### src/rtl/i2c_cmd_master.sv
// Write-only I2C master: START, addr+W, cmd, optional arg, STOP.
// Quarter-period sequencer with slave clock-stretch support.
module i2c_cmd_master #(
    parameter int CLK_DIV = 120
) (
    input  logic       sysclk,
    input  logic       rst,
    input  logic       req,
    input  logic [6:0] addr,
    input  logic [7:0] cmd,
    input  logic [7:0] arg,
    input  logic       has_arg,
    output logic       busy,
    output logic       done,
    output logic       nack,
    input  logic       scl_in,
    input  logic       sda_in,
    output logic       scl_oe,
    output logic       sda_oe
);

    localparam logic [2:0] S_IDLE  = 3'd0;
    localparam logic [2:0] S_START = 3'd1;
    localparam logic [2:0] S_BIT   = 3'd2;
    localparam logic [2:0] S_ACK   = 3'd3;
    localparam logic [2:0] S_STOP  = 3'd4;
    localparam logic [2:0] S_DONE  = 3'd5;

    localparam logic [11:0] DIV_LAST = 12'(CLK_DIV - 1);

    logic [2:0]  state_q, state_d;
    logic [11:0] div_q, div_d;
    logic [1:0]  qtr_q, qtr_d;
    logic [2:0]  bit_q, bit_d;
    logic [1:0]  byte_q, byte_d;
    logic [6:0]  addr_q, addr_d;
    logic [7:0]  cmd_q, cmd_d;
    logic [7:0]  arg_q, arg_d;
    logic        has_arg_q, has_arg_d;
    logic        busy_q, busy_d;
    logic        done_q, done_d;
    logic        nack_q, nack_d;
    logic        scl_oe_q, scl_oe_d;
    logic        sda_oe_q, sda_oe_d;

    logic        stretch_qtr;
    logic        stall;
    logic        tick;
    logic [1:0]  last_byte;
    logic [7:0]  tx_byte_d;
    logic        tx_bit_d;

    assign busy   = busy_q;
    assign done   = done_q;
    assign nack   = nack_q;
    assign scl_oe = scl_oe_q;
    assign sda_oe = sda_oe_q;

    always_comb begin
        // A released-SCL quarter waits for the line to actually go high
        stretch_qtr = ((state_q == S_BIT || state_q == S_ACK) && qtr_q == 2'd2)
                    || (state_q == S_STOP && qtr_q == 2'd1);
        stall       = stretch_qtr && !scl_in;
        tick        = busy_q && (div_q == DIV_LAST) && !stall;
        last_byte   = has_arg_q ? 2'd2 : 2'd1;

        state_d   = state_q;
        qtr_d     = qtr_q;
        bit_d     = bit_q;
        byte_d    = byte_q;
        addr_d    = addr_q;
        cmd_d     = cmd_q;
        arg_d     = arg_q;
        has_arg_d = has_arg_q;
        busy_d    = busy_q;
        done_d    = 1'b0;
        nack_d    = nack_q;

        if (!busy_q) begin
            div_d = '0;
        end else if (stall) begin
            div_d = div_q;
        end else if (tick) begin
            div_d = '0;
        end else begin
            div_d = div_q + 12'd1;
        end

        case (state_q)
            S_IDLE: begin
                if (req) begin
                    addr_d    = addr;
                    cmd_d     = cmd;
                    arg_d     = arg;
                    has_arg_d = has_arg;
                    nack_d    = 1'b0;
                    busy_d    = 1'b1;
                    div_d     = '0;
                    qtr_d     = '0;
                    bit_d     = '0;
                    byte_d    = '0;
                    state_d   = S_START;
                end
            end
            S_START: begin
                if (tick) begin
                    if (qtr_q == 2'd1) begin
                        qtr_d   = '0;
                        state_d = S_BIT;
                    end else begin
                        qtr_d = qtr_q + 2'd1;
                    end
                end
            end
            S_BIT: begin
                if (tick) begin
                    qtr_d = qtr_q + 2'd1;
                    if (qtr_q == 2'd3) begin
                        bit_d = bit_q + 3'd1;
                        if (bit_q == 3'd7) begin
                            state_d = S_ACK;
                        end
                    end
                end
            end
            S_ACK: begin
                if (tick) begin
                    qtr_d = qtr_q + 2'd1;
                    if (qtr_q == 2'd3) begin
                        if (sda_in) begin
                            nack_d  = 1'b1;
                            state_d = S_STOP;
                        end else if (byte_q == last_byte) begin
                            state_d = S_STOP;
                        end else begin
                            byte_d  = byte_q + 2'd1;
                            state_d = S_BIT;
                        end
                    end
                end
            end
            S_STOP: begin
                if (tick) begin
                    if (qtr_q == 2'd2) begin
                        qtr_d   = '0;
                        busy_d  = 1'b0;
                        done_d  = 1'b1;
                        state_d = S_DONE;
                    end else begin
                        qtr_d = qtr_q + 2'd1;
                    end
                end
            end
            S_DONE: begin
                state_d = S_IDLE;
            end
            default: begin
                state_d = S_IDLE;
                busy_d  = 1'b0;
            end
        endcase

        case (byte_d)
            2'd0:    tx_byte_d = {addr_d, 1'b0};
            2'd1:    tx_byte_d = cmd_d;
            default: tx_byte_d = arg_d;
        endcase
        tx_bit_d = tx_byte_d[3'd7 - bit_d];

        // Pad drives are decoded from the next state so they leave a flop
        scl_oe_d = 1'b0;
        sda_oe_d = 1'b0;
        case (state_d)
            S_START: begin
                scl_oe_d = (qtr_d == 2'd1);
                sda_oe_d = 1'b1;
            end
            S_BIT: begin
                scl_oe_d = !qtr_d[1];
                sda_oe_d = !tx_bit_d;
            end
            S_ACK: begin
                scl_oe_d = !qtr_d[1];
            end
            S_STOP: begin
                scl_oe_d = (qtr_d == 2'd0);
                sda_oe_d = (qtr_d != 2'd2);
            end
            default: begin
                scl_oe_d = 1'b0;
                sda_oe_d = 1'b0;
            end
        endcase
    end

    always_ff @(posedge sysclk or posedge rst) begin
        if (rst) begin
            state_q   <= S_IDLE;
            div_q     <= '0;
            qtr_q     <= '0;
            bit_q     <= '0;
            byte_q    <= '0;
            addr_q    <= '0;
            cmd_q     <= '0;
            arg_q     <= '0;
            has_arg_q <= 1'b0;
            busy_q    <= 1'b0;
            done_q    <= 1'b0;
            nack_q    <= 1'b0;
            scl_oe_q  <= 1'b0;
            sda_oe_q  <= 1'b0;
        end else begin
            state_q   <= state_d;
            div_q     <= div_d;
            qtr_q     <= qtr_d;
            bit_q     <= bit_d;
            byte_q    <= byte_d;
            addr_q    <= addr_d;
            cmd_q     <= cmd_d;
            arg_q     <= arg_d;
            has_arg_q <= has_arg_d;
            busy_q    <= busy_d;
            done_q    <= done_d;
            nack_q    <= nack_d;
            scl_oe_q  <= scl_oe_d;
            sda_oe_q  <= sda_oe_d;
        end
    end

endmodule

### config.mk
export PLATFORM = asap7
export DESIGN_NAME = i2c_cmd_master
export DESIGN_NICKNAME = d
export VERILOG_FILES = /design/src/rtl/i2c_cmd_master.sv
export SDC_FILE = /design/constraint.sdc
export NUM_CORES = 1
export LEC_CHECK = 0
export ABC_CLOCK_PERIOD_IN_PS = 630
export BUFFER_PORTS_ARGS = -buffer_cell BUFx4_ASAP7_75t_R
export CAP_MARGIN = 10
export CORE_MARGIN = 1.2
export CORE_UTILIZATION = 55
export CORNER = BC
export CTS_CLUSTER_DIAMETER = 30
export DETAILED_ROUTE_END_ITERATION = 8
export GPL_TIMING_DRIVEN = 1
export PLACE_DENSITY = 0.74
export SLEW_MARGIN = 30
export SYNTH_ARGS = -nofsm -noshare
export SYNTH_HDL_FRONTEND = slang
export SYNTH_SLANG_ARGS = --single-unit
### constraint.sdc
# times in ps, capacitances in fF
create_clock -name sysclk -period 630 [get_ports sysclk]
set_input_delay 31.5 -clock sysclk [delete_from_list [all_inputs] [get_ports sysclk]]
set_output_delay 31.5 -clock sysclk [all_outputs]
set_load 3 [all_outputs]
### asap7_excerpts/config.mk
# Excerpt of asap7/config.mk
# The design's config.mk overrides what is set with ?=.
export DONT_USE_CELLS          = *x1p*_ASAP7* *xp*_ASAP7*
export DONT_USE_CELLS          += SDF* ICG*
export IO_PLACER_H             ?= M4
export IO_PLACER_V             ?= M5
export MIN_ROUTING_LAYER       ?= M2
export MIN_CLK_ROUTING_LAYER   ?= M4
export MAX_ROUTING_LAYER       ?= M7
### asap7_excerpts/tech.lef
# Excerpt of asap7/lef/asap7_tech_1x_201209.lef
LAYER M2
  TYPE ROUTING ;
  DIRECTION HORIZONTAL ;
  WIDTH 0.018 ;
  PITCH 0.045 0.036 ;
END M2
LAYER M3
  TYPE ROUTING ;
  DIRECTION VERTICAL ;
  PITCH 0.036 ;
  WIDTH 0.018 ;
END M3
LAYER M4
  TYPE ROUTING ;
  DIRECTION HORIZONTAL ;
  PITCH 0.048 ;
  WIDTH 0.024 ;
END M4
LAYER M5
  TYPE ROUTING ;
  DIRECTION VERTICAL ;
  PITCH 0.048 ;
  WIDTH 0.024 ;
END M5
LAYER M6
  TYPE ROUTING ;
  DIRECTION HORIZONTAL ;
  PITCH 0.064 ;
  WIDTH 0.032 ;
END M6
LAYER M7
  TYPE ROUTING ;
  DIRECTION VERTICAL ;
  PITCH 0.064 ;
  WIDTH 0.032 ;
  TYPE ROUTING ;
  DIRECTION VERTICAL ;
END M7
# Excerpt of asap7/lef/asap7sc7p5t_28_R_1x_220121a.lef
SITE asap7sc7p5t
  CLASS CORE ;
  SIZE 0.054 BY 0.270 ;
END asap7sc7p5t
### asap7_excerpts/setRC.tcl
# Excerpt of asap7/setRC.tcl
# Resistance in kohm and capacitance in fF, per um of wire. Final timing uses extracted values instead.
set_layer_rc -layer M2 -resistance 4.62311E-02 -capacitance 1.84542E-01
set_layer_rc -layer M3 -resistance 3.63251E-02 -capacitance 1.53955E-01
set_layer_rc -layer M4 -resistance 2.03083E-02 -capacitance 1.89434E-01
set_layer_rc -layer M5 -resistance 1.93005E-02 -capacitance 1.71593E-01
set_layer_rc -layer M6 -resistance 1.18619E-02 -capacitance 1.76146E-01
set_layer_rc -layer M7 -resistance 1.25311E-02 -capacitance 1.47030E-01
set_wire_rc -signal -resistance 3.23151E-02 -capacitance 1.73323E-01
set_wire_rc -clock -resistance 5.13971E-02 -capacitance 1.44549E-01
### asap7_excerpts/cells.lib
/* An excerpt, not the whole library; the values are those that the flow read. It holds, for a
   selection of cell families, the type with the most total area after synthesis (run 1). Some cells
   of the worst setup path after synthesis (run 1) are included. Delay tables are given for some
   arcs of that path, cut to the rows and columns near its slews and loads. Further tables are
   examples, with their first few index points only. All files have the units and conditions of the
   first. Other cells, attributes and tables are omitted. */
/* asap7/lib/NLDM/asap7sc7p5t_AO_RVT_FF_nldm_211120.lib.gz */
library (asap7sc7p5t_AO_RVT_FF_nldm_211120) {
  delay_model : table_lookup;
  capacitive_load_unit (1,ff);
  leakage_power_unit : "1pW";
  time_unit : "1ps";
  voltage_unit : "1V";
  input_threshold_pct_fall : 50;
  input_threshold_pct_rise : 50;
  nom_temperature : 0;
  nom_voltage : 0.77;
  output_threshold_pct_fall : 50;
  output_threshold_pct_rise : 50;
  slew_lower_threshold_pct_fall : 10;
  slew_lower_threshold_pct_rise : 10;
  slew_upper_threshold_pct_fall : 90;
  slew_upper_threshold_pct_rise : 90;
  operating_conditions (PVT_0P77V_0C) {
    process : 1;
    temperature : 0;
    voltage : 0.77;
  }
  power_lut_template (power_template_7x7_x1) {
    variable_1 : input_transition_time;
    variable_2 : total_output_net_capacitance;
  }
  cell (AO21x1_ASAP7_75t_R) {
    area : 0.08748;
    leakage_power () {
      value : 82.0151;
    }
    pin (Y) {
      direction : output;
      function : "(A1 * A2) + (B)";
      max_capacitance : 46.08;
      internal_power () {
        related_pin : "B";
        when : "(!A1 * !A2)";
        rise_power (power_template_7x7_x1) {
          index_1 ("5, 10, 20");
          index_2 ("0.72, 1.44");
          values ( \
            "0.124563, 0.130423", \
            "0.118582, 0.123404", \
            "0.11508, 0.119451" \
          );
        }
      }
    }
    pin (A1) {
      direction : input;
      capacitance : 0.620008;
    }
    pin (A2) {
      direction : input;
      capacitance : 0.634173;
    }
    pin (B) {
      direction : input;
      capacitance : 0.634463;
    }
  }
}
/* asap7/lib/NLDM/asap7sc7p5t_SIMPLE_RVT_FF_nldm_211120.lib.gz */
library (asap7sc7p5t_SIMPLE_RVT_FF_nldm_250407) {
  lu_table_template (delay_template_7x7) {
    variable_1 : input_net_transition;
    variable_2 : total_output_net_capacitance;
  }
  cell (AND2x2_ASAP7_75t_R) {
    area : 0.08748;
    pin (Y) {
      direction : output;
      function : "(A * B)";
      max_capacitance : 92.16;
      timing () {
        related_pin : "B";
        timing_sense : positive_unate;
        timing_type : combinational;
        cell_rise (delay_template_7x7) {
          index_1 ("5, 10, 20");
          index_2 ("1.44, 2.88, 5.76");
          values ( \
            "14.5526, 17.064, 21.3821", \
            "16.0074, 18.5079, 22.8394", \
            "18.674, 21.1732, 25.5252" \
          );
        }
      }
    }
    pin (A) {
      direction : input;
      capacitance : 0.565527;
    }
    pin (B) {
      direction : input;
      capacitance : 0.577011;
    }
  }
  cell (NAND2x2_ASAP7_75t_R) {
    area : 0.1458;
    pin (Y) {
      direction : output;
      function : "(!A) + (!B)";
      max_capacitance : 92.16;
      timing () {
        related_pin : "A";
        timing_sense : negative_unate;
        timing_type : combinational;
        cell_rise (delay_template_7x7) {
          index_1 ("20, 40, 80, 160");
          index_2 ("2.88, 5.76");
          values ( \
            "14.6549, 18.7669", \
            "19.5022, 24.8643", \
            "26.5498, 33.5988", \
            "37.1278, 46.3945" \
          );
        }
      }
    }
    pin (A) {
      direction : input;
      capacitance : 2.09909;
    }
    pin (B) {
      direction : input;
      capacitance : 2.22176;
    }
  }
  cell (NOR2x1_ASAP7_75t_R) {
    area : 0.08748;
    cell_leakage_power : 45.8729;
    leakage_power () {
      value : 45.8729;
    }
    pin (Y) {
      direction : output;
      function : "(!A * !B)";
      max_capacitance : 46.08;
    }
    pin (A) {
      direction : input;
      capacitance : 1.08944;
    }
    pin (B) {
      direction : input;
      capacitance : 1.10419;
    }
  }
  cell (OR2x2_ASAP7_75t_R) {
    area : 0.08748;
    pin (Y) {
      direction : output;
      function : "(A) + (B)";
      max_capacitance : 92.16;
      timing () {
        related_pin : "B";
        timing_sense : positive_unate;
        timing_type : combinational;
        cell_fall (delay_template_7x7) {
          index_1 ("10, 20, 40");
          index_2 ("2.88, 5.76");
          values ( \
            "20.1673, 24.2669", \
            "23.1828, 27.2918", \
            "27.8826, 32.067" \
          );
        }
      }
    }
    pin (A) {
      direction : input;
      capacitance : 0.574119;
    }
    pin (B) {
      direction : input;
      capacitance : 0.572042;
    }
  }
  cell (OR3x1_ASAP7_75t_R) {
    area : 0.08748;
    cell_leakage_power : 72.8067;
    leakage_power () {
      value : 72.8067;
    }
    pin (Y) {
      direction : output;
      function : "(A) + (B) + (C)";
      max_capacitance : 46.08;
    }
    pin (A) {
      direction : input;
      capacitance : 0.653695;
    }
    pin (B) {
      direction : input;
      capacitance : 0.613187;
    }
    pin (C) {
      direction : input;
      capacitance : 0.646268;
    }
  }
  cell (OR5x2_ASAP7_75t_R) {
    area : 0.13122;
    pin (Y) {
      direction : output;
      function : "(A) + (B) + (C) + (D) + (E)";
      max_capacitance : 92.16;
      timing () {
        related_pin : "E";
        timing_sense : positive_unate;
        timing_type : combinational;
        cell_rise (delay_template_7x7) {
          index_1 ("10, 20, 40, 80");
          index_2 ("2.88, 5.76");
          values ( \
            "21.0928, 25.462", \
            "24.2741, 28.6208", \
            "29.5919, 33.9494", \
            "36.7555, 41.1621" \
          );
        }
      }
    }
    pin (A) {
      direction : input;
      capacitance : 0.567263;
    }
    pin (B) {
      direction : input;
      capacitance : 0.522543;
    }
    pin (C) {
      direction : input;
      capacitance : 0.520554;
    }
    pin (D) {
      direction : input;
      capacitance : 0.52043;
    }
    pin (E) {
      direction : input;
      capacitance : 0.562403;
    }
  }
  cell (XOR2x2_ASAP7_75t_R) {
    area : 0.16038;
    pin (Y) {
      direction : output;
      function : "(A * !B) + (!A * B)";
      max_capacitance : 92.16;
      timing () {
        related_pin : "B";
        timing_sense : non_unate;
        timing_type : combinational;
        cell_rise (delay_template_7x7) {
          index_1 ("10, 20, 40");
          index_2 ("1.44, 2.88");
          values ( \
            "25.3921, 28.0178", \
            "28.3523, 30.9757", \
            "32.7811, 35.3928" \
          );
        }
      }
    }
    pin (A) {
      direction : input;
      capacitance : 0.995826;
    }
    pin (B) {
      direction : input;
      capacitance : 1.08174;
    }
  }
}
/* asap7/lib/NLDM/asap7sc7p5t_SEQ_RVT_FF_nldm_220123.lib */
library (asap7sc7p5t_SEQ_RVT_FF_nldm_220123) {
  lu_table_template (delay_template_7x7) {
    variable_1 : input_net_transition;
    variable_2 : total_output_net_capacitance;
  }
  power_lut_template (passive_power_template_7x1) {
    variable_1 : input_transition_time;
  }
  cell (DFFASRHQNx1_ASAP7_75t_R) {
    area : 0.37908;
    leakage_power () {
      value : 190.671;
    }
    pin (QN) {
      direction : output;
      function : "IQN";
      max_capacitance : 46.08;
      timing () {
        related_pin : "CLK";
        timing_sense : non_unate;
        timing_type : rising_edge;
        cell_fall (delay_template_7x7) {
          index_1 ("5, 10");
          index_2 ("2.88, 5.76, 11.52");
          values ( \
            "46.7566, 56.3899, 71.9257", \
            "48.2945, 57.9249, 73.4601" \
          );
        }
      }
    }
    pin (CLK) {
      direction : input;
      capacitance : 0.503152;
      internal_power () {
        when : "(!D * !RESETN * !SETN * !QN)";
        rise_power (passive_power_template_7x1) {
          index_1 ("5, 10");
          values ( \
            "0.3345, 0.32966" \
          );
        }
      }
    }
    pin (D) {
      direction : input;
      capacitance : 0.623429;
    }
    pin (RESETN) {
      direction : input;
      capacitance : 0.802909;
    }
    pin (SETN) {
      direction : input;
      capacitance : 1.16446;
    }
    ff (IQN,IQNN) {
      clear : "!SETN";
      clocked_on : "CLK";
      next_state : "!D";
      preset : "!RESETN";
    }
  }
}
# Yosys cells after proc, flatten, opt, wreduce, memory -nomap -nowiden
# Index checks and enable logic that the tools add are counted.
dict set report word_totals {
  ff_bits 51
  input_bits 29
  wordCells 125
}
dict set report op_classes {
  n_lt_le_gt_ge 1
  muxes 59
  add_sub_neg 5
  bitwise_logic 1
  n_eq_ne 24
  n_reduce_logical 21
}
# op count
set op_table {}
lappend op_table {{2-to-1 mux 12 bit} 5}
lappend op_table {{2-to-1 mux 3 bit} 15}
lappend op_table {{2-to-1 mux 8 bit} 4}
lappend op_table {{2-to-1 mux 2 bit} 12}
lappend op_table {{case mux 8 bit (2 select lines)} 1}
lappend op_table {{case mux 3 bit (5 select lines)} 1}
lappend op_table {{2-to-1 mux 7 bit} 2}
lappend op_table {{adder 12 x 1 -> 12 bit, second input constant} 1}
lappend op_table {{equality test 12 x 7 -> 1 bit, second input constant} 1}
lappend op_table {{equality test 3 x 2 -> 1 bit, second input constant} 4}
lappend op_table {{equality test 3 bit, second input constant} 4}
lappend op_table {{2-to-1 mux 1 bit} 11}
lappend op_table {{inequality test 2 bit, second input constant} 5}
lappend op_table {{case mux 1 bit (3 select lines)} 3}
lappend op_table {{case mux 2 bit (4 select lines)} 1}
lappend op_table {{equality test 2 x 1 -> 1 bit, second input constant} 3}
lappend op_table {{equality test 3 x 1 -> 1 bit, second input constant} 2}
lappend op_table {{case mux 3 bit (2 select lines)} 1}
lappend op_table {{logical AND 1 bit} 5}
lappend op_table {{AND reduction 5 bit} 1}
lappend op_table {{adder 2 x 1 -> 2 bit, second input constant} 2}
lappend op_table {{equality test 2 bit, second input constant} 2}
lappend op_table {{zero test 1 bit} 4}
lappend op_table {{zero test 2 bit} 2}
lappend op_table {{other kinds (16)} 19}

# Depth between registers and ports, before layout
# Gate-level depths: netlist (run 1).
dict set report depth {
  word_depth 15
  mapped_depth 12
  ltp_nobuf 10
}

# Worst setup path after synthesis (run 1)
# OpenSTA, ideal clock, no wires.
dict set report synth_timing {
  path_kind {flip-flop to flip-flop}
  start {reg state_q[0]}
  end {reg div_q[10]}
  t_required_ps 615.4
  setup_slack_ps 331.4
  path_stages_with_launch 10
  arrival_ps 284.0
  setup_time_ps 14.6
  n_path_buf 0
  period_less_slack_ps 298.6
  path_cell_list {DFFASRHQNx1 > NAND2x2 > OR5x2 > NAND3x2 > OR2x2 > OR4x1 > OR3x1 > OR3x1 > XOR2x2 > AND2x2}
}
dict set report synth_between {
  elab_chain_len 12
  word_cells_on_any_way 16
}
# element line
set synth_rtl {}
lappend synth_rtl {{start: declaration} 31} ;# logic [2:0] state_q, state_d;
lappend synth_rtl {{start signal: assignment} 213} ;# state_q <= state_d;
lappend synth_rtl {{equality test 3 x 2 -> 1 bit} 61} ;# stretch_qtr = ((state_q == S_BIT || state_q == S_ACK) && qtr_q == 2'd2)
lappend synth_rtl {{logical OR 1 bit} 61}
lappend synth_rtl {{logical AND 1 bit} 61}
lappend synth_rtl {{logical OR 1 bit} 62} ;# || (state_q == S_STOP && qtr_q == 2'd1);
lappend synth_rtl {{logical AND 1 bit} 63} ;# stall = stretch_qtr && !scl_in;
lappend synth_rtl {{zero test 1 bit} 64} ;# tick = busy_q && (div_q == DIV_LAST) && !stall;
lappend synth_rtl {{logical AND 1 bit} 64}
lappend synth_rtl {{2-to-1 mux 12 bit} 83} ;# end else if (tick) begin
lappend synth_rtl {{2-to-1 mux 12 bit} 81} ;# end else if (stall) begin
lappend synth_rtl {{2-to-1 mux 12 bit} 79} ;# if (!busy_q) begin
lappend synth_rtl {{2-to-1 mux 12 bit} 91} ;# if (req) begin
lappend synth_rtl {{2-to-1 mux 12 bit *} 89} ;# case (state_q)
lappend synth_rtl {{net div_d[10]} 32} ;# logic [11:0] div_q, div_d;
lappend synth_rtl {{end signal: assignment} 214} ;# div_q <= div_d;
lappend synth_rtl {{end: declaration} 32}
# Mark *: on every way through the listed nets, which the timed path passes. The rest lies on a longest branch.
# A chain may end at the register's enable or synchronous reset.

# Final worst setup path (run 1)
dict set report layout_timing {
  start {reg state_q[2]}
  end {reg sda_oe_q, in the netlist sda_oe}
}
dict set report layout_between {
  elab_chain_len 15
  word_cells_on_any_way 47
}
# element line
set layout_rtl {}
lappend layout_rtl {{branches (longest 14 deep; another with subtractor 3 bit)} --}
lappend layout_rtl {{case mux 1 bit (3 select lines) *} 173} ;# case (state_d)
lappend layout_rtl {{net sda_oe_d} 44} ;# logic sda_oe_q, sda_oe_d;
lappend layout_rtl {{end signal: assignment} 226} ;# sda_oe_q <= sda_oe_d;
lappend layout_rtl {{end: declaration} 44}
# Mark *: on every way through the listed nets, which the timed path passes. The select of a mux whose other input is x is not followed.

# Cells and area after synthesis (run 1), for the excerpt's cell types
# cell_type count area_um2
set synth_cell_usage {}
lappend synth_cell_usage {DFFASRHQNx1 51 19.333}
lappend synth_cell_usage {AO21x1 31 2.712}
lappend synth_cell_usage {NOR2x1 30 2.624}
lappend synth_cell_usage {OR3x1 24 2.100}
lappend synth_cell_usage {AND2x2 11 0.962}
lappend synth_cell_usage {OR2x2 7 0.612}
lappend synth_cell_usage {XOR2x2 1 0.160}
lappend synth_cell_usage {NAND2x2 1 0.146}
lappend synth_cell_usage {OR5x2 1 0.131}
lappend synth_cell_usage {{types not in the excerpt (36)} 163 17.015}
lappend synth_cell_usage {{all cells} 320 45.796}

# Worst setup path after synthesis (run 1), arc by arc
# OpenSTA, ideal clock, no wires.
dict set report synth_path_start {
  path_kind {flip-flop to flip-flop}
  launch_clock_arrival_ps 0.0
}
# cell_type pins edges input_transition_ps load_fF arc_delay_ps
set synth_arcs {}
lappend synth_arcs {DFFASRHQNx1 {CLK -> QN} {rise -> fall} 0.0 5.68 54.6}
lappend synth_arcs {NAND2x2 {A -> Y} {fall -> rise} 40.1 5.10 23.7}
lappend synth_arcs {OR5x2 {E -> Y} {rise -> rise} 27.4 5.17 29.7}
lappend synth_arcs {NAND3x2 {B -> Y} {rise -> fall} 19.5 7.38 15.7}
lappend synth_arcs {OR2x2 {B -> Y} {fall -> fall} 27.4 3.25 25.4}
lappend synth_arcs {OR4x1 {D -> Y} {fall -> fall} 12.9 2.90 34.3}
lappend synth_arcs {OR3x1 {C -> Y} {fall -> fall} 21.0 2.90 29.3}
lappend synth_arcs {OR3x1 {C -> Y} {fall -> fall} 19.3 3.40 30.4}
lappend synth_arcs {XOR2x2 {B -> Y} {fall -> rise} 21.8 0.58 27.2}
lappend synth_arcs {AND2x2 {B -> Y} {rise -> rise} 6.8 0.62 13.7}
dict set report synth_capture {
  arrival_ps 284.0
  t_required_ps 615.4
  setup_slack_ps 331.4
}

==> impl_metrics.yaml, run 1 <==
run_status:
  status: "finished, final reports clean"
yosys:
  syn-cell-area_um2: 45.8
  ys_async_sr_fraction: 1.00
  ys_warn_count: 1
  syn_area_per_cell_um2: 0.143
  synth_top_area_share: 0.422
  yosysTopAreaCell: "DFFASRHQNx1"
  synth_common_cells: "51 x DFFASRHQNx1, 31 x AO21x1, 30 x NOR2x1, 26 x INVx1, 24 x OR3x1"
  synthTopCellsByArea: "DFFASRHQNx1 42%, AO21x1 5.9%, NOR2x1 5.7%"
  synth_ff_type: "DFFASRHQNx1"
  synth-seq-cells: 51
  synthCells: 320
  synth-seq-area-share: 0.422
  synth_cell_types: 45
  synthMostInstantiatedCell: "DFFASRHQNx1"
detailed_routing:
  firstDrtPassIters: 4
  postRouteAntennaNets: 0
  totalWireLength_um: 839
  wl_m2_um: 326
  vias: 3266
  wire_per_inst_um: 1.80
  m3WireLength_um: 394
  route.m4.wl_um: 86
  dr.first_iter.drc_count: 131
  drc: 0
  via_per_inst: 7.02
setup_path:
  path_cells: "INVx1 -> OR5x1 -> AND3x1 -> AND3x2 -> NOR2x2 -> INVx4 -> OR3x1 -> AO221x1 -> OA211x2 -> OA31x2"
  crit_path_start_kind: "register"
  criticalPathCategory: "reg -> reg"
  crit_family: "simple AND/OR/NAND/NOR gates"
  crit_fanout: 12
  cp_data_required_time_ps: 661
  cp_slowest_cell: "DFFASRHQNx1"
  cpPeakStageDelay_ps: 75
  cp_data_arrival_time_ps: 391
  worstSetupEndpointType: "register"
  worst-path-buf-inv: 2
global_route:
  grt_max_degree: 54
  grt_pass1_wl_um: 1380
  grt_use_total: 0.0776
  grt_pass1_vias: 2904
  grt_remaining_overflow: 0
layout:
  stdcell_count: 465
  finalNetCount: 427
  layout-drive-gt1-share: 0.253
  fillCellCount: 425
  regArea_um2: 19.3
  area_growth_pct: 15.1
  n_antenna_cell: 0
  multi_input_area_um2: 23.5
  utilization: 0.652
clock_network:
  clk_latency_ps: 43
  cts_buffer_depth: 2
  postCtsSetupBuffers: 0
  cts_tree: "built"
  cts_root_buf: "BUFx2"
  cts_resized: 0
  htreeDepth: 2
  path_clk_slew_ps: 35
  cts_hold_buf: 0
  cts_buffers: 5
  clock-sinks: 51
power:
  p_leak_nw: 26.6
  power_density_nw_per_um2: 8370
  vdd_drop_max_mv: 1.91
  finalPower_mw: 0.441
sta:
  min_period_ps: 360
  relSlewSlack: 0.550
  fin_skew_ps: 4.66
  max_freq_mhz: 2770
  tightest_slew_ps: 144
  holdWs_ps: 2.55
  rsz0062_at_grt: "no"
  final-setup-viol-count: 0
  setup-tns-final_ps: 0
  finalHoldViolCount: 0
  post-route-period-util: 0.572
  drv_slew: 0
die:
  ios: 34
  initial_core_util: 0.567
  dieHeight_um: 11.5
  core-area_um2: 80.8
  die_x_um: 11.5
  rows: 33
  die_area_um2: 133
placement:
  dp_hpwl_um: 634
  dp.cells: 457
  gp_congestion: 0.618
  io_buffer_count: 33
flow_run:
  cap_violations: 0
min_path:
  hold_path_class: "in -> reg"
-- logic make-up after synthesis --
kind of cell | share of synthesized area
AOI/OAI and AO/OA | 0.197
xor gates and xnor gates | 0.0175
buffers and inverters | 0.0630
DFF | 0.422
other | 0.000955
and+or+nand+nor | 0.299
-- state kept, by name (all words and copies together), names as in the netlist --
name / flops
arg_q: 8
done: 1
nack: 1
byte_q: 2
bit_q: 3
sda_oe: 1
qtr_q: 2
has_arg_q: 1
addr_q: 7
div_q: 12
busy: 1
scl_oe: 1
state_q: 3
cmd_q: 8
-- final cells by class --
cell class              count  area share
clock inverters             1     0.00194
repair buffers             35      0.0672
clock buffers               7      0.0116
multi-input cells         224       0.447
tie cells                  51      0.0423
flip-flops and latches     51       0.367
inverters                  30      0.0268
well taps                  66      0.0365
-- routing by layer --
| metal | share of wire | global-route usage |
|---|---|---|
| M2 | 0.39 | 0.196 |
| M3 | 0.47 | 0.143 |
| M4 | 0.10 | 0.0208 |
| M5 | 0.037 | 0.0221 |
| M6 | 0 | 0 |
| M7 | 0 | 0 |
-- cell usage in the layout, fill, tap and decap left out, types with 8 or more instances in the layout --
cell	instances
OAI21x1	9
OA21x2	8
DFFASRHQNx1	51
AND3x1	17
AND2x2	11
INVx1	26
OR4x1	11
AND4x1	11
BUFx4	33
AO21x1	31
TIEHIx1	51
NAND2x1	16
OR3x1	24
NOR2x1	30
-- metrics by stage --
step / setup slack (ps) / area, um^2
floorplan: 331 / 48.0
global placement: 286 / 52.0
detailed placement: 281 / 52.0
CTS: 275 / 52.7
global route: 260 / 52.7
finish: 270 / 52.7
-- worst paths after layout --
check | startpoint | end | slack (ps) | cells after the start
worst max-delay path | state_q[2] | sda_oe | 270 | 10
worst min-delay path | addr[0] | addr_q[0] | 3 | 2
worst max register to register | state_q[2] | sda_oe | 270 | 10
worst min register to register | addr_q[4] | addr_q[4] | 38 | 1
max in group asynchronous | rst | sda_oe | 574 | 3
min in group asynchronous | rst | arg_q[2] | 21 | 3
-- worst reg2reg max path, stage by stage (launching register included) --
cell         delay, ps
DFFASRHQNx1         75
INVx1               39
OR5x1               37
AND3x1              50
AND3x2              40
NOR2x2              17
INVx4               16
OR3x1               14
AO221x1             19
OA211x2             20
OA31x2              21
-- power by group --
group	internal [mW]	switching [mW]	leakage [nW]
clock network	0.0216	0.0402	0.495
logic	0.0996	0.0974	20.5
registers	0.157	0.0254	5.63
total	0.278	0.163	26.6
Power figures use the tool's default switching activity.
==> run 2: changes to the inputs <==
Settings changed: ABC_CLOCK_PERIOD_IN_PS 630 to 310, CORE_UTILIZATION 55 to 54, PLACE_DENSITY 0.74 to 0.75.
Clock period 630 ps to 310 ps, I/O delays scaled along.
==> run 2 against run 1 <==
Effect of this change: first-iteration DRC count is 16% lower; worst hold slack worse by 2.5 ps; wire length is 13% higher; utilization is 5.2 points higher; clock skew is 0.38 ps higher; via count is 5.8% higher; clock power is 100% higher; sequential power is 100% higher; critical endpoint unchanged; non-clock buffer count is 57 higher; setup slack worse by 270 ps; final cell count is 12% higher; largest power group unchanged.
==> impl_metrics.yaml, run 2 (synthesis results as in run 1) <==
detailed_routing:
  via_per_inst: 6.62
  route.m4.wl_um: 85
  m3WireLength_um: 494
  postRouteAntennaNets: 0
  totalWireLength_um: 951
  firstDrtPassIters: 4
  top_layer: "M5"
  wire_per_inst_um: 1.82
  drc: 0
  vias: 3456
  dr.first_iter.drc_count: 110
  wl_m2_um: 341
flow_run:
  cap_violations: 0
layout:
  layout-drive-gt1-share: 0.346
  largest_register_ffs: 12
  design_area_um2: 57.2
  regMostFlops: "div_q"
  fillCellCount: 441
  area_growth_pct: 24.9
  reg.largest.list: "div_q x12, arg_q x8, cmd_q x8"
  n_antenna_cell: 0
  finalNetCount: 484
  stdcell_count: 522
  final_cell_mix: "51 x DFFASRHQNx1, 51 x TIEHIx1, 47 x BUFx2, 33 x BUFx4, 31 x AO21x1"
power:
  power_density_nw_per_um2: 16300
  finalPower_mw: 0.934
  vdd_drop_max_mv: 4.41
  p_leak_nw: 30.6
global_route:
  grt_use_total: 0.0861
  grt_max_degree: 52
  grt_remaining_overflow: 0
  grt_pass1_wl_um: 1540
  grt_pass1_vias: 3282
setup_path:
  crit_path_start_kind: "register"
  crit_fanout: 40
  criticalPathCategory: "reg -> reg"
  worstSetupEndpointType: "register"
  cp_data_arrival_time_ps: 339
  cp_data_required_time_ps: 342
  reg2reg_depth: 11
min_path:
  hold_depth: 4
  hold_path_class: "in -> reg"
die:
  ios: 34
  rows: 33
  dieHeight_um: 11.6
  initial_core_util: 0.563
  die_x_um: 11.6
  die_area_um2: 135
  core-area_um2: 81.3
placement:
  gp_congestion: 0.608
  dp_hpwl_um: 689
  dpl_cell_area_um2: 53.3
  place_ws_ps: 10.8
  dp.cells: 471
  io_buffer_count: 33
sta:
  rsz0062_at_grt: "no"
  setup-tns-final_ps: 0
  tightest_slew_ps: 121
  finalHoldViolCount: 0
  drv_slew: 0
  relSlewSlack: 0.622
  min_period_ps: 307
  fin_skew_ps: 5.04
  post-route-period-util: 0.992
  max_freq_mhz: 3250
  fin_ws_ps: 2.61
  final-setup-viol-count: 0
clock_network:
  clock-sinks: 51
  cts_buffers: 5
  path_clk_slew_ps: 36
  cts_buffer_depth: 2
  clk_latency_ps: 43
  htreeDepth: 2
  cts_root_buf: "BUFx2"
  cts_tree: "built"
  cts_resized: 0
run_status:
  status: "finished, final reports clean"
## run 2: cell count changes in the layout (fill, tap and decap cells not counted)
cell | previous run | this run
BUFx6f | 0 | 2
BUFx2 | 6 | 47
BUFx3 | 2 | 16
## run 2: repair_timing
| action | in CTS | in global routing |
|---|---|---|
| setup buffers | 0 | 2 |
| endpoints found under the hold margin | 24 | 12 |
| endpoints found under the setup margin | 0 | 2 |
| hold buffers | 29 | 12 |
## run 2: final cells by class
cell class              instances  area (um^2)  area share
well taps                      66         1.92      0.0336
flip-flops and latches         51         19.3       0.338
inverters                      30         1.41      0.0247
clock buffers                   7        0.612      0.0107
multi-input cells             224         23.5       0.411
tie cells                      51         2.23      0.0390
clock inverters                 1        0.102     0.00178
repair buffers                 92         8.05       0.141
## run 2: critical path, stage by stage (launching register included)
cell and delay (ps):
DFFASRHQNx1 49, BUFx6f 18, AND2x2 20, AND3x1 26
BUFx6f 25, BUFx3 34, NOR2x1 10, AO21x1 21
AOI21x1 9, AO221x1 21, OA211x2 21, OA31x2 21
## run 2: path summary, 6_finish.rpt
| check | startpoint | endpoint | slack (ps) |
|---|---|---|---|
| hold reg to reg | addr_q[2] | addr_q[2] | 38 |
| setup reg to reg | state_q[1] | sda_oe | 3 |
| hold / removal | addr[4] | addr_q[4] | 0.09 |
| min in group asynchronous | rst | div_q[9] | 3 |
| setup / recovery | state_q[1] | sda_oe | 3 |
| max in group asynchronous | rst | done | 270 |
## run 2: through the flow
stage           util  hold WS [ps]
2_1_floorplan      -          19.4
3_3_place_gp   0.655          37.1
3_5_place_dp   0.655          37.6
4_1_cts        0.690       0.00772
5_1_grt        0.703         0.227
6_report       0.703        0.0920
## run 2: layer usage
layer	up-vias	global-route usage
M7	-	0
M6	0	0
M5	0	0.0215
M4	25	0.0235
M3	173	0.180
M2	1906	0.194
M1	1352	-
## run 2: report_power, final
| part | total, mW | switching [mW] | internal (mW) |
|---|---|---|---|
| logic | 0.439 | 0.211 | 0.227 |
| registers | 0.370 | 0.0512 | 0.318 |
| clock network | 0.125 | 0.0816 | 0.0438 |
==> run 3: changes to the inputs <==
Settings changed: ABC_AREA set to 1.
==> run 3 against run 2 <==
Effect of this change: clock power is 4% lower; clock skew grew 0.28 ps; cell area increased by 7.1%; critical path depth increased by 3; critical path type unchanged; critical endpoint unchanged; largest cell class unchanged; highest routed layer unchanged.
==> impl_metrics.yaml, run 3 <==
run_status:
  status: "finished, final reports clean"
setup_path:
  crit_top_cell: "NOR2x1"
  cp_data_arrival_time_ps: 327
  cp_slowest_cell: "DFFASRHQNx1"
  path_cells: "BUFx3 -> NOR2x1 -> NAND2x1 -> AOI21x1 -> NOR3x2 -> AOI21x1 -> NOR2x2 -> BUFx3 -> AO21x1 -> AOI211x1 -> NOR2x1 -> NOR2x1 -> OAI21x1 -> NAND2x2"
  worst-path-buf-inv: 2
  cpPeakStageDelay_ps: 60
  crit_path_start_kind: "register"
  worstSetupEndpointType: "register"
  crit_family: "simple AND/OR/NAND/NOR gates"
  cp_data_required_time_ps: 339
  criticalPathCategory: "reg -> reg"
  crit_fanout: 8
global_route:
  grt_remaining_overflow: 0
  grt_pass1_vias: 3391
  grt_use_total: 0.0819
  grt_max_degree: 52
  grt_pass1_wl_um: 1520
yosys:
  synth-seq-area-share: 0.394
  synthCells: 381
  synth-seq-cells: 51
  ys_async_sr_fraction: 1.00
  synthTopCellsByArea: "DFFASRHQNx1 39%, NOR2x1 9.1%, AO21x1 7.1%"
  synth_cell_types: 32
  synthMostInstantiatedCell: "INVx1"
  yosysTopAreaCell: "DFFASRHQNx1"
  synth_ff_type: "DFFASRHQNx1"
  syn-cell-area_um2: 49.0
  syn_area_per_cell_um2: 0.129
  synth_common_cells: "64 x INVx1, 51 x DFFASRHQNx1, 51 x NOR2x1, 40 x AO21x1, 34 x NAND2x1"
  ys_warn_count: 1
  synth_top_area_share: 0.394
sta:
  min_period_ps: 298
  post-route-period-util: 0.960
  final-setup-viol-count: 0
  setup-tns-final_ps: 0
  relSlewSlack: 0.642
  rsz0062_at_grt: "no"
  drv_slew: 0
  max_freq_mhz: 3360
  finalHoldViolCount: 0
  tightest_slew_ps: 115
  holdWs_ps: 3.11
  fin_skew_ps: 5.32
layout:
  layout-drive-gt1-share: 0.305
  reg.largest.list: "div_q x12, arg_q x8, cmd_q x8"
  n_antenna_cell: 0
  regMostFlops: "div_q"
  design_area_um2: 61.3
  utilization: 0.706
  final_cell_mix: "64 x INVx1, 51 x NOR2x1, 51 x DFFASRHQNx1, 51 x TIEHIx1, 47 x BUFx2"
  finalNetCount: 553
  layout_commonest_cell: "INVx1"
  area_growth_pct: 25.0
  largest_register_ffs: 12
  stdcell_count: 592
power:
  combPwrFrac: 0.383
  seq_power_share: 0.430
  swShare: 0.364
  pwr-share-clk: 0.186
  p_int_mw: 0.409
  p_leak_nw: 32.3
  switching_power_mw: 0.235
  power_density_nw_per_um2: 10500
  vdd_drop_max_mv: 3.27
placement:
  io_buffer_count: 33
  dp_hpwl_um: 678
  dpl_cell_area_um2: 56.5
  dp.cells: 531
  gp_congestion: 0.600
die:
  die_x_um: 11.9
  rows: 34
  die_area_um2: 142
  dieHeight_um: 11.9
  ios: 34
  core-area_um2: 86.8
  initial_core_util: 0.565
detailed_routing:
  totalWireLength_um: 903
  vias: 3534
  postRouteAntennaNets: 0
  drc: 0
  via_per_inst: 5.97
  dr.first_iter.drc_count: 74
  firstDrtPassIters: 2
  wire_per_inst_um: 1.53
clock_network:
  clk_latency_ps: 44
  clock-sinks: 51
  cts_root_buf: "BUFx2"
  htreeDepth: 2
  path_clk_slew_ps: 35
  cts_buffers: 5
  cts_buffer_depth: 2
  cts_tree: "built"
min_path:
  hold_path_class: "in -> reg"
flow_run:
  cap_violations: 0
## run 3: cell types whose count changed in the layout (fill, tap and decap cells not counted), sizes merged, moves of 6 or more
cell and change:
OR3 -24, OR4 -9, OA211 -6, INV +45, AO21 +8, AND4 -11, AND3 +6, OR2 -7
NOR2 +29, OAI21 +7, AOI21 +12, NAND2 +22
## run 3: cell families after synthesis
family          after synthesis  share of synthesized area
simple gates                155                      0.325
compound gates               88                      0.185
buf+inv                      84                     0.0892
flops                        51                      0.394
xor+xnor                      1                    0.00327
fa+ha+maj                     1                    0.00268
other cells                   1                   0.000892
## run 3: cell type report
class | instances | area, um^2
multi-input combinational | 245 | 25.3
inverter | 75 | 3.56
tap | 68 | 1.98
clock buffer | 6 | 0.539
fill | 457 | 25.5
sequential | 51 | 19.3
tie | 51 | 2.23
timing repair buffer | 95 | 8.24
clock inverter | 1 | 0.102
## run 3: worst paths after layout
kind | start | endpoint | slack, ps | cells past startpoint
min in group asynchronous | rst | div_q[8] | 6 | 3
hold reg to reg | nack | nack | 51 | 2
setup reg to reg | state_q[2] | sda_oe | 12 | 14
hold / removal | req | has_arg_q | 3 | 3
setup / recovery | state_q[2] | sda_oe | 12 | 14
max in group asynchronous | rst | qtr_q[1] | 273 | 3
## run 3: power by group through the flow
stage / combinational [mW] / clock, mW / sequential (mW)
6_report: 0.247 / 0.120 / 0.277
5_1_grt: 0.259 / 0.129 / 0.279
4_1_cts: 0.239 / 0.123 / 0.279
3_5_place_dp: 0.229 / 0 / 0.285
3_3_place_gp: 0.227 / 0 / 0.285
2_1_floorplan: 0.194 / 0 / 0.283
## run 3: worst register-to-register path, stage delays in order (launching register included)
cell,delay [ps]
DFFASRHQNx1,60
BUFx3,25
NOR2x1,11
NAND2x1,9
AOI21x1,24
NOR3x2,22
AOI21x1,20
NOR2x2,23
BUFx3,22
AO21x1,15
AOI211x1,12
NOR2x1,12
NOR2x1,10
OAI21x1,11
NAND2x2,8
## run 3: metal layers
layer | share of wire | GRT usage | vias up | wire length, um
M3 | 0.53 | 0.175 | 141 | 476
M6 | 0 | 0 | 0 | 0
M7 | 0 | 0 | - | 0
M4 | 0.069 | 0.0201 | 22 | 62
M1 | - | - | 1431 | -
M5 | 0.028 | 0.0196 | 0 | 25
M2 | 0.38 | 0.182 | 1940 | 339
## run 3: per-stage QoR
| stage | total power [mW] | worst slack, ps |
|---|---|---|
| floorplan | 0.477 | 17.6 |
| global placement | 0.512 | 14.7 |
| detailed placement | 0.514 | 11.7 |
| CTS | 0.641 | 6.80 |
| global route | 0.667 | 1.04 |
| finish | 0.644 | 12.3 |
## run 3: repair_timing
item | in CTS | in global routing
setup buffers | 0 | 12
setup endpoints to repair | 0 | 1
hold buffers | 33 | 9
hold endpoints to repair | 24 | 9
resized for setup | 0 | 0
